===== src/rtl/me_frame_sequencer.sv =====
// Frame-level macroblock scheduler: loader -> ME engine -> result register, raster order.
// Latency: load_req 1 cycle after frame_start/handshake, me_start 1 cycle after load_ack, result 1 cycle after me_done.
// Backpressure: result register holds while result_ready is low; no new load or run starts until it drains.
// Optional feature macro: ME_PREFETCH_EN (ping-pong bank prefetch of the next macroblock during RUN).
module me_frame_sequencer #(
  parameter int MB_COLS = 11,
  parameter int MB_ROWS = 9
) (
  input  logic        clock,
  input  logic        reset_n,
  input  logic        frame_start,
  output logic        busy,
  output logic        frame_done,
  output logic        load_req,
  input  logic        load_ack,
  output logic [7:0]  load_mb_x,
  output logic [7:0]  load_mb_y,
  output logic        load_bank,
  output logic        bank_sel,
  output logic        me_start,
  input  logic        me_done,
  input  logic [3:0]  best_vx,
  input  logic [3:0]  best_vy,
  input  logic [15:0] best_dist,
  output logic        result_valid,
  input  logic        result_ready,
  output logic [7:0]  result_mb_x,
  output logic [7:0]  result_mb_y,
  output logic [3:0]  result_vx,
  output logic [3:0]  result_vy,
  output logic [15:0] result_dist
);

  localparam logic [7:0] LAST_X = 8'(MB_COLS - 1);
  localparam logic [7:0] LAST_Y = 8'(MB_ROWS - 1);

  typedef enum logic [1:0] {IDLE, LOAD, RUN, DRAIN} state_t;

  state_t     state;
  logic [7:0] cur_x, cur_y;
  logic [7:0] nxt_x, nxt_y;
  logic       cur_last;
  logic       ack_hit;

  // Raster successor of (x,y): packed as {y, x}
  function automatic logic [15:0] advance(input logic [7:0] x, input logic [7:0] y);
    if (x == LAST_X) return {8'(y + 8'd1), 8'd0};
    else             return {y, 8'(x + 8'd1)};
  endfunction

  // Position bookkeeping shared by both build flavours
  always_comb begin
    {nxt_y, nxt_x} = advance(cur_x, cur_y);
    cur_last       = (cur_x == LAST_X) && (cur_y == LAST_Y);
    ack_hit        = load_ack && load_req;
  end

`ifdef ME_PREFETCH_EN
  logic       pf_done;
  logic [7:0] nn_x, nn_y;
  logic       nxt_last;

  // Prefetch target once the position advances past the current macroblock
  always_comb begin
    {nn_y, nn_x} = advance(nxt_x, nxt_y);
    nxt_last     = (nxt_x == LAST_X) && (nxt_y == LAST_Y);
  end
`else
  assign load_bank = 1'b0;
  assign bank_sel  = 1'b0;
`endif

  // Sequencer FSM with registered outputs
  always_ff @(posedge clock or negedge reset_n) begin
    if (!reset_n) begin
      state        <= IDLE;
      cur_x        <= 8'd0;
      cur_y        <= 8'd0;
      busy         <= 1'b0;
      frame_done   <= 1'b0;
      load_req     <= 1'b0;
      load_mb_x    <= 8'd0;
      load_mb_y    <= 8'd0;
      me_start     <= 1'b0;
      result_valid <= 1'b0;
      result_mb_x  <= 8'd0;
      result_mb_y  <= 8'd0;
      result_vx    <= 4'd0;
      result_vy    <= 4'd0;
      result_dist  <= 16'd0;
`ifdef ME_PREFETCH_EN
      load_bank    <= 1'b0;
      bank_sel     <= 1'b0;
      pf_done      <= 1'b0;
`endif
    end else begin
      frame_done <= 1'b0;
      case (state)
        IDLE: begin
          // A start coinciding with the frame_done pulse is not a new frame
          if (frame_start && !frame_done) begin
            state     <= LOAD;
            busy      <= 1'b1;
            cur_x     <= 8'd0;
            cur_y     <= 8'd0;
            load_req  <= 1'b1;
            load_mb_x <= 8'd0;
            load_mb_y <= 8'd0;
`ifdef ME_PREFETCH_EN
            load_bank <= 1'b0;
            bank_sel  <= 1'b0;
            pf_done   <= 1'b0;
`endif
          end
        end
        LOAD: begin
          if (ack_hit) begin
            load_req <= 1'b0;
            me_start <= 1'b1;
            state    <= RUN;
`ifdef ME_PREFETCH_EN
            // Engine reads the bank just filled; next load goes to the other one
            bank_sel <= load_bank;
            if (!cur_last) begin
              load_req  <= 1'b1;
              load_mb_x <= nxt_x;
              load_mb_y <= nxt_y;
              load_bank <= ~load_bank;
            end
`endif
          end
        end
        RUN: begin
`ifdef ME_PREFETCH_EN
          if (ack_hit) begin
            load_req <= 1'b0;
            pf_done  <= 1'b1;
          end
`endif
          if (me_done) begin
            me_start     <= 1'b0;
            result_valid <= 1'b1;
            result_mb_x  <= cur_x;
            result_mb_y  <= cur_y;
            result_vx    <= best_vx;
            result_vy    <= best_vy;
            result_dist  <= best_dist;
            state        <= DRAIN;
          end
        end
        DRAIN: begin
`ifdef ME_PREFETCH_EN
          if (ack_hit) begin
            load_req <= 1'b0;
            pf_done  <= 1'b1;
          end
`endif
          if (result_valid && result_ready) begin
            result_valid <= 1'b0;
            if (cur_last) begin
              frame_done <= 1'b1;
              busy       <= 1'b0;
              state      <= IDLE;
            end else begin
              cur_x <= nxt_x;
              cur_y <= nxt_y;
`ifdef ME_PREFETCH_EN
              // An ack landing in the handshake cycle counts as already prefetched
              if (pf_done || ack_hit) begin
                bank_sel <= ~bank_sel;
                pf_done  <= 1'b0;
                me_start <= 1'b1;
                state    <= RUN;
                if (!nxt_last) begin
                  load_req  <= 1'b1;
                  load_mb_x <= nn_x;
                  load_mb_y <= nn_y;
                  load_bank <= bank_sel;
                end
              end else begin
                state <= LOAD;
              end
`else
              load_req  <= 1'b1;
              load_mb_x <= nxt_x;
              load_mb_y <= nxt_y;
              state     <= LOAD;
`endif
            end
          end
        end
        default: state <= IDLE;
      endcase
    end
  end

endmodule

===== config.mk =====
export PLATFORM = asap7
export DESIGN_NAME = me_frame_sequencer
export DESIGN_NICKNAME = d
export VERILOG_FILES = /design/src/rtl/me_frame_sequencer.sv
export SDC_FILE = /design/constraint.sdc
export NUM_CORES = 1
export LEC_CHECK = 0
export BUFFER_PORTS_ARGS = -buffer_cell BUFx4_ASAP7_75t_R
export CAP_MARGIN = 5
export CORE_MARGIN = 1
export CORE_UTILIZATION = 54
export CORNER = WC
export CTS_CLUSTER_DIAMETER = 15
export DETAILED_ROUTE_END_ITERATION = 8
export HOLD_SLACK_MARGIN = 8.0
export PLACE_DENSITY = 0.81
export SETUP_SLACK_MARGIN = 15.0
export SLEW_MARGIN = 20
export SYNTH_ARGS = -nofsm -noshare
export SYNTH_HDL_FRONTEND = slang
export SYNTH_SLANG_ARGS = --single-unit

===== constraint.sdc =====
# times in ps, capacitances in fF
create_clock -name clock -period 490 [get_ports clock]
set_input_delay 0 -clock clock [delete_from_list [all_inputs] [get_ports clock]]
set_output_delay 0 -clock clock [all_outputs]
set_load 0.5 [all_outputs]

After elaboration in Yosys (flattened, before gate mapping)
Index checks and enable logic that the tools add are counted.
{"block": "totals", "register_bits": 63, "inputBits": 30, "out_inout_bits": 63, "word_cells": 76}
{"block": "classes", "n_eq_ne": 12, "n_reduce_logical": 18, "add_sub_neg": 2, "muxes": 31}
{"op": "$mux 8", "n": 5}
{"op": "$pmux 8 s2", "n": 2}
{"op": "$add 8x1->8 const B", "n": 2}
{"op": "$eq 8x4->1 const B", "n": 2}
{"op": "$mux 16", "n": 1}
{"op": "$mux 1", "n": 14}
{"op": "$ne 2x2->1 const B", "n": 6}
{"op": "$reduce_and 4->1", "n": 3}
{"op": "$reduce_and 5->1", "n": 2}
{"op": "$mux 2", "n": 4}
{"op": "$pmux 2 s4", "n": 1}
{"op": "$pmux 1 s2", "n": 3}
{"op": "$reduce_and 3->1", "n": 2}
{"op": "$reduce_bool 2->1", "n": 3}
{"op": "$eq 2x2->1 const B", "n": 2}
{"op": "$logic_and 1x1->1", "n": 4}
{"op": "$ne 4x4->1 const B", "n": 1}
{"op": "$pmux 1 s3", "n": 1}
{"op": "$reduce_bool 3->1", "n": 1}
{"op": "$eq 2x1->1 const B", "n": 1}
{"op": "$logic_not 2->1", "n": 1}
{"op": "$reduce_and 2->1", "n": 1}
{"op": "$logic_not 1->1", "n": 1}

Logic depth before layout (Yosys ltp)
Gate-level depths: netlist (run 1).
{"block": "depth", "depth_word": 5, "depth_mapped": 7, "mapped_depth_nobuf": 5}

Worst setup path after synthesis (run 1)
OpenSTA, ideal clock, no wires.
{"block": "synth_path", "kind": "flip-flop to flip-flop", "start": "reg cur_y[1]", "end": "reg cur_y[7]", "period_less_slack_ps": 429.3, "slack_ps": 60.7, "path_buffers": 1, "setup_time_ps": 39.4, "t_required_ps": 450.6, "stages_incl_launch_ff": 7, "t_arrival_ps": 389.8, "cell_sequence": "DFFASRHQNx1 BUFx6f OR4x1 OR3x1 OR5x1 OR3x1 OAI21x1"}
{"block": "synth_via", "elab_chain_cells": 5, "word_cells_on_any_way": 10, "cone_classes": "1 x add/sub; 3 x eq/ne; 4 x mux; 2 x reduce/logical"}
{"item": "from (decl)", "line": "40", "text": "logic [7:0] cur_x, cur_y;"}
{"item": "from (signal assigned)", "line": "166", "text": "cur_y <= nxt_y;"}
{"item": "$add 8x1->8", "line": "47", "text": "if (x == LAST_X) return {8'(y + 8'd1), 8'd0};"}
{"item": "$mux 16", "line": "47"}
{"item": "$mux 8", "line": "160", "text": "if (cur_last) begin"}
{"item": "$mux 8", "line": "158", "text": "if (result_valid && result_ready) begin"}
{"item": "$pmux 8 s2", "line": "98", "text": "case (state)"}
Several ways; a longest one is shown, not always the timed one. The select of a mux whose other input is x is not followed.
A chain may end at the register's enable or synchronous reset.

Worst setup path after layout (run 1)
{"block": "layout_path", "start": "reg state[0]", "end": "reg cur_x[7]"}
{"block": "layout_via", "elab_chain_cells": 3, "word_cells_on_any_way": 8, "cone_classes": "4 x eq/ne; 1 x mux; 3 x reduce/logical"}
{"item": "from (decl)", "line": "39", "text": "state_t state;"}
{"item": "from (signal assigned)", "line": "76", "text": "state <= IDLE;"}
{"item": "from (signal assigned)", "line": "102", "text": "state <= LOAD;"}
{"item": "from (signal assigned)", "line": "120", "text": "state <= RUN;"}
{"item": "$eq 2x2->1 or $logic_not 2->1 (tied branches)", "line": "98"}
{"item": "$ne 2x2->1 (no source line) or $reduce_bool 2->1 (tied branches)"}
{"item": "$reduce_and 4->1 (no source line)"}
{"item": "to (signal assigned)", "line": "165", "text": "cur_x <= nxt_x;"}
{"item": "to (decl)", "line": "40"}
Several ways; a longest one is shown, not always the timed one.

==> results.json, run 1 <==
{
  "status": "completed",
  "final_area_um2": 66.5,
  "grt_pass1_wl_um": 1680,
  "fp.coreArea_um2": 85.3,
  "cp-start-kind": "register",
  "slew_violations": 0,
  "setup_ws_ps": 45.7,
  "detail-route-antenna-nets": 0,
  "clock_latency_ps": 94,
  "period_needed_ps": 444,
  "critPathKind": "register to register",
  "pin_count": 93,
  "wl_per_cell_um": 1.65,
  "slew_headroom_pct": 49.9,
  "clock_tree.buffer_depth": 2,
  "required_ps": 555,
  "grt_pass1_vias": 3653,
  "initial_core_util_pct": 55.4,
  "via_count": 3814,
  "powerDensity_nw_per_um2": 7390,
  "synth_area_um2": 47.3,
  "dieArea_um2": 129,
  "first_iter_violations": 87,
  "p_leak_nw": 777,
  "drc_errors": 0,
  "nNetsFinal": 587,
  "antenna_cells": 0,
  "drv_cap": 0,
  "port_buffers": 90,
  "skew_ps": 9.26,
  "cts_made_buffers": 9,
  "cts_root_buf": "BUFx2",
  "cts_tree": "done",
  "drt-m2-wl_um": 335,
  "routabilityCongestion": 0.547,
  "cp-end-kind": "register",
  "postLayoutCoreUtil_pct": 78.0,
  "dp_cells": 550,
  "via_per_inst": 6.05,
  "yosys_warnings": 1,
  "placed_area_um2": 60.2,
  "grt_usage_pct": 10.4,
  "fmaxAchievable_mhz": 2250,
  "grt_overflow": 0,
  "syn_to_final_growth_pct": 40.7,
  "fin_cells": 630,
  "cts_max_level": 3,
  "ys_types": 37,
  "dp_hpwl_um": 703,
  "netlist_instances": 336,
  "rsz0062_at_grt": "false",
  "crit_path_frequent_cell": "AND4x1",
  "die_h_um": 11.4,
  "rows": 34,
  "finalHoldViolCount": 0,
  "tightest_slew_ps": 160,
  "drive_above_1_share_pct": 44.7,
  "crit_fanout": 8,
  "hp-class": "input pin to async pin",
  "wl_um": 1040,
  "wl_m4_um": 99,
  "yosysSeqAreaShare_pct": 50.5,
  "cts_sinks": 63,
  "firstDrtPassIters": 4,
  "power_mw": 0.491,
  "ir_worst_vdd_mv": 2.47,
  "crit_chain": "AND4x1 > AO31x2 > AND4x1 > XNOR2x2 > AND2x2",
  "avgSynthCellArea_um2": 0.141,
  "m3WireLength_um": 536,
  "post-place-ws_ps": 63.3,
  "critPathMaxStageDelay_ps": 128,
  "synth_seq_cells": 63,
  "setup_viol": 0,
  "arrival_ps": 509,
  "grt_max_degree": 64,
  "hold_ws_ps": 5.52,
  "path_clk_slew_ps": 50,
  "slowest_stage": "DFFASRHQNx1",
  "setup_tns_ps": 0,
  "die_x_um": 11.4,
  "finalCritPeriodShare_pct": 90.7
}
-- repair_timing --
item / in CTS / in global routing
hold buffers: 64 / 0
setup buffers: 0 / 0
endpoints found under the hold margin: 100 / 0
-- cell usage in the layout (no fill, tap or decap), types with 3 or more instances in the layout --
master	Yosys	final
INVx1	63	63
AOI21x1	3	3
OA21x2	20	20
OAI21x1	6	6
OR2x2	4	4
OR4x1	4	4
BUFx2	10	84
AND4x1	11	11
BUFx4	1	90
TIEHIx1	1	63
OR4x2	4	4
BUFx8	0	3
DFFASRHQNx1	63	63
AND2x2	27	27
NAND2x1	25	25
NOR2x1	11	11
INVx2	4	4
AO21x1	39	39
OR3x1	6	6
AND3x1	8	8
-- worst max-delay path, delay by kind of cell (launching register included) --
kind | cells | cell delay, ps
AO/OA/AOI/OAI | 1 | 71
flip-flops | 1 | 128
XOR/XNOR | 1 | 44
AND/OR/NAND/NOR | 3 | 172
-- where the power goes --
group	internal, mW	switching [mW]	leakage [nW]
Combinational	0.133	0.0998	616
Clock	0.0362	0.0415	23.3
Sequential	0.158	0.0221	138
Total	0.327	0.163	777
-- flip-flops by register name, summed over array words and instances, names as in the netlist, 2 cells and up --
signal	flops
result_vy	4
state	2
result_vx	4
cur_x	8
result_mb_y	8
cur_y	8
result_mb_x	8
result_dist	16
-- final cells by class --
cell class                 count  area, µm²
clock buffer                  14       1.36
clock inverter                 2      0.146
fill                         424       18.8
inverter                      67       2.99
multi-input combinational    185       18.4
sequential                    63       23.9
tap                           68       1.98
tie                           65       2.84
timing repair buffer         166       14.9
-- kinds of logic after synthesis --
group,count (synthesis),share of synthesized area (%)
buffers and inverters,86,10.3
AOI/OAI and AO/OA,74,15.9
xor gates and xnor gates,2,0.679
and+or+nand+nor,109,22.5
DFF,63,50.5
other,2,0.185
-- per-layer routing --
layer | vias to the layer above | part of all wire (%) | GRT usage (%)
M4 | 72 | 9.5 | 2.81
M5 | 0 | 6.5 | 4.27
M1 | 1452 | - | -
M3 | 269 | 52 | 21.9
M6 | 0 | 0 | 0
M2 | 2021 | 32 | 21.9
M7 | - | 0 | 0
-- worst paths after layout --
check                      cells past startpoint              end  slack, ps     startpoint
hold reg to reg                                1         me_start         87       me_start
setup / recovery                               5         cur_x[7]         46       state[0]
hold / removal                                 5   result_mb_x[6]          6        reset_n
min in group clock                             5  result_dist[10]         16  best_dist[10]
setup reg to reg                               5         cur_x[7]         46       state[0]
max in group asynchronous                      5         cur_y[6]        412        reset_n
-- cell usage after synthesis (all sizes together) --
cell type | count | area, µm²
BUF | 19 | 1.88
NAND2 | 25 | 2.19
OR5 | 2 | 0.248
AND3 | 8 | 0.700
OR2 | 4 | 0.350
NOR3 | 2 | 0.321
TIELO | 1 | 0.0437
AO221 | 1 | 0.146
TIEHI | 1 | 0.0437
AND2 | 28 | 2.51
OA21 | 20 | 2.04
XNOR2 | 2 | 0.321
OR3 | 6 | 0.525
AO31 | 1 | 0.233
NOR2 | 11 | 0.962
OR4 | 8 | 0.875
AOI21 | 3 | 0.350
OA211 | 1 | 0.117
AO21 | 39 | 3.41
AND4 | 12 | 1.24
AO22 | 1 | 0.146
AND5 | 3 | 0.700
AOI211 | 2 | 0.350
INV | 67 | 2.99
OAI21 | 6 | 0.700
DFFASRHQN | 63 | 23.9
Power figures use the tool's default switching activity.
==> run 2: changes to the inputs <==
- RECOVER_POWER: not set -> 100
==> run 2 against run 1 <==
Compared with the run above:
- the flow now finishes with violations (max-slew violations)
- clock power about the same
- clock-buffer cell count unchanged
- global-route usage did not move
- routed wire length fell by 0.77%
- final cell count stayed put
- die area unchanged
- combinational power hardly changed
- critical path depth is the same
- largest power group unchanged
- fmax fell by 1.5%
- non-clock buffer count stayed put
==> results.json, run 2 (synthesized netlist as in run 1, its figures left out) <==
{
  "die_h_um": 11.4,
  "first_iter_violations": 84,
  "clock_latency_ps": 94,
  "r2r_start": "cur_x[1]",
  "cts_setup_buffers": 0,
  "period_needed_ps": 451,
  "reg2reg_depth": 5,
  "via_count": 3779,
  "setup_tns_ps": 0,
  "worst_hold_path.num_cells": 5,
  "via_per_inst": 6.00,
  "wl_per_cell_um": 1.64,
  "path_clk_slew_ps": 51,
  "die_x_um": 11.4,
  "initial_core_util_pct": 55.4,
  "slew_headroom_pct": -32.8,
  "ctsHoldBuffers": 64,
  "drive_above_1_share_pct": 43.8,
  "crit_fanout": 10,
  "tightest_slew_ps": 425,
  "p_leak_nw": 769,
  "cp-start-kind": "register",
  "m3WireLength_um": 534,
  "cts_made_buffers": 9,
  "slew_violations": 64,
  "dp_hpwl_um": 703,
  "syn_to_final_growth_pct": 39.8,
  "multiInputGateArea_um2": 18.2,
  "fp.coreArea_um2": 85.3,
  "pin_count": 93,
  "critPathKind": "register to register",
  "hp-class": "input pin to register",
  "clock_tree.buffer_depth": 2,
  "finalCritPeriodShare_pct": 92.0,
  "fmaxAchievable_mhz": 2220,
  "arrival_ps": 517,
  "powerDensity_nw_per_um2": 7420,
  "cts_sinks": 63,
  "routabilityCongestion": 0.547,
  "grt_pass1_wl_um": 1680,
  "rrSetupSlack_ps": 39,
  "status": "finished, violations left",
  "grt_usage_pct": 10.4,
  "drv_cap": 0,
  "hold_ws_ps": 17.0,
  "port_buffers": 90,
  "grt_pass1_vias": 3653,
  "finalHoldViolCount": 0,
  "cts_tree": "done",
  "top_register": "result_dist",
  "required_ps": 556,
  "ir_worst_vdd_mv": 2.46,
  "wl_m4_um": 93,
  "cts_max_level": 3,
  "postLayoutCoreUtil_pct": 77.5,
  "seqCellArea_um2": 23.9,
  "violations": "max-slew violations",
  "largest_reg_flops": 16,
  "hp-start": "best_vx[0]",
  "detail-route-antenna-nets": 0,
  "setup_viol": 0,
  "hold-path-endpoint": "result_vx[0]",
  "wl_um": 1030,
  "fillers": 429,
  "skew_ps": 9.45,
  "grt_overflow": 0,
  "rsz0062_at_grt": "false",
  "cts_root_buf": "BUFx2",
  "grt_max_degree": 64,
  "drc_errors": 0,
  "antenna_cells": 0,
  "final_common_cell": "BUFx4",
  "nNetsFinal": 587,
  "drt-m2-wl_um": 335,
  "final_cell_mix": "BUFx4 (90), BUFx2 (85), INVx1 (67), DFFASRHQNx1 (63), TIEHIx1 (63)",
  "rows": 34,
  "cp-end-kind": "register",
  "firstDrtPassIters": 4,
  "dieArea_um2": 129,
  "r2r_end": "frame_done"
}
[run 2: cell types whose count changed in the layout (fill, tap and decap cells not counted)]
cell,previous run,this run
INVx1,63,67
BUFx2,84,85
INVx2,4,0
AND2x4,1,0
BUFx8,3,2
AND5x2,2,1
AND5x1,1,2
AND2x2,27,28
[run 2: power by group]
group	switching (mW)	total, mW	internal (mW)
logic	0.0994	0.232	0.132
clock network	0.0413	0.0775	0.0362
registers	0.0217	0.180	0.158
total	0.162	0.490	0.327
[run 2: worst max path at each step]
stage,depth (start not counted),slack (ps),endpoint,startpoint
final,5,39,frame_done,cur_x[1]
after global placement,5,67,cur_x[7],state[1]
after floorplan,6,61,cur_y[7],cur_y[1]
after detailed placement,5,63,cur_x[7],state[1]
after CTS,5,53,frame_done,cur_x[4]
after global routing,5,30,frame_done,cur_x[1]
[run 2: layout make-up]
cell class,instances,share of cell area [%]
flip-flops and latches,63,36.1
multi-input cells,185,27.5
repair buffers,166,22.3
inverters,67,4.43
tie cells,65,4.30
well taps,68,3.00
clock buffers,14,2.05
clock inverters,2,0.221
[run 2: metal layers]
metal  GRT usage [%]  share of wire, %
M6                 0                 0
M5              4.27               6.5
M3              21.9                52
M2              21.9                32
M4              2.81               9.0
M7                 0                 0
[run 2: metrics by stage]
stage / worst slack [ps] / power, mW / cell area, µm² / std cells
6_report: 39.1 / 0.490 / 66.1 / 630
5_1_grt: 30.0 / 0.509 / 66.1 / 630
4_1_cts: 53.4 / 0.491 / 66.5 / 630
3_5_place_dp: 63.3 / 0.407 / 60.2 / 550
3_3_place_gp: 67.0 / 0.404 / 60.2 / 550
2_1_floorplan: 60.7 / 0.325 / 50.0 / 399
[run 2: worst max-delay path, cell delays in order (launching register included)]
cell and delay (ps):
DFFASRHQNx1 131, INVx1 55, AND5x2 90, AND3x1 65
AND3x1 51, BUFx2 32
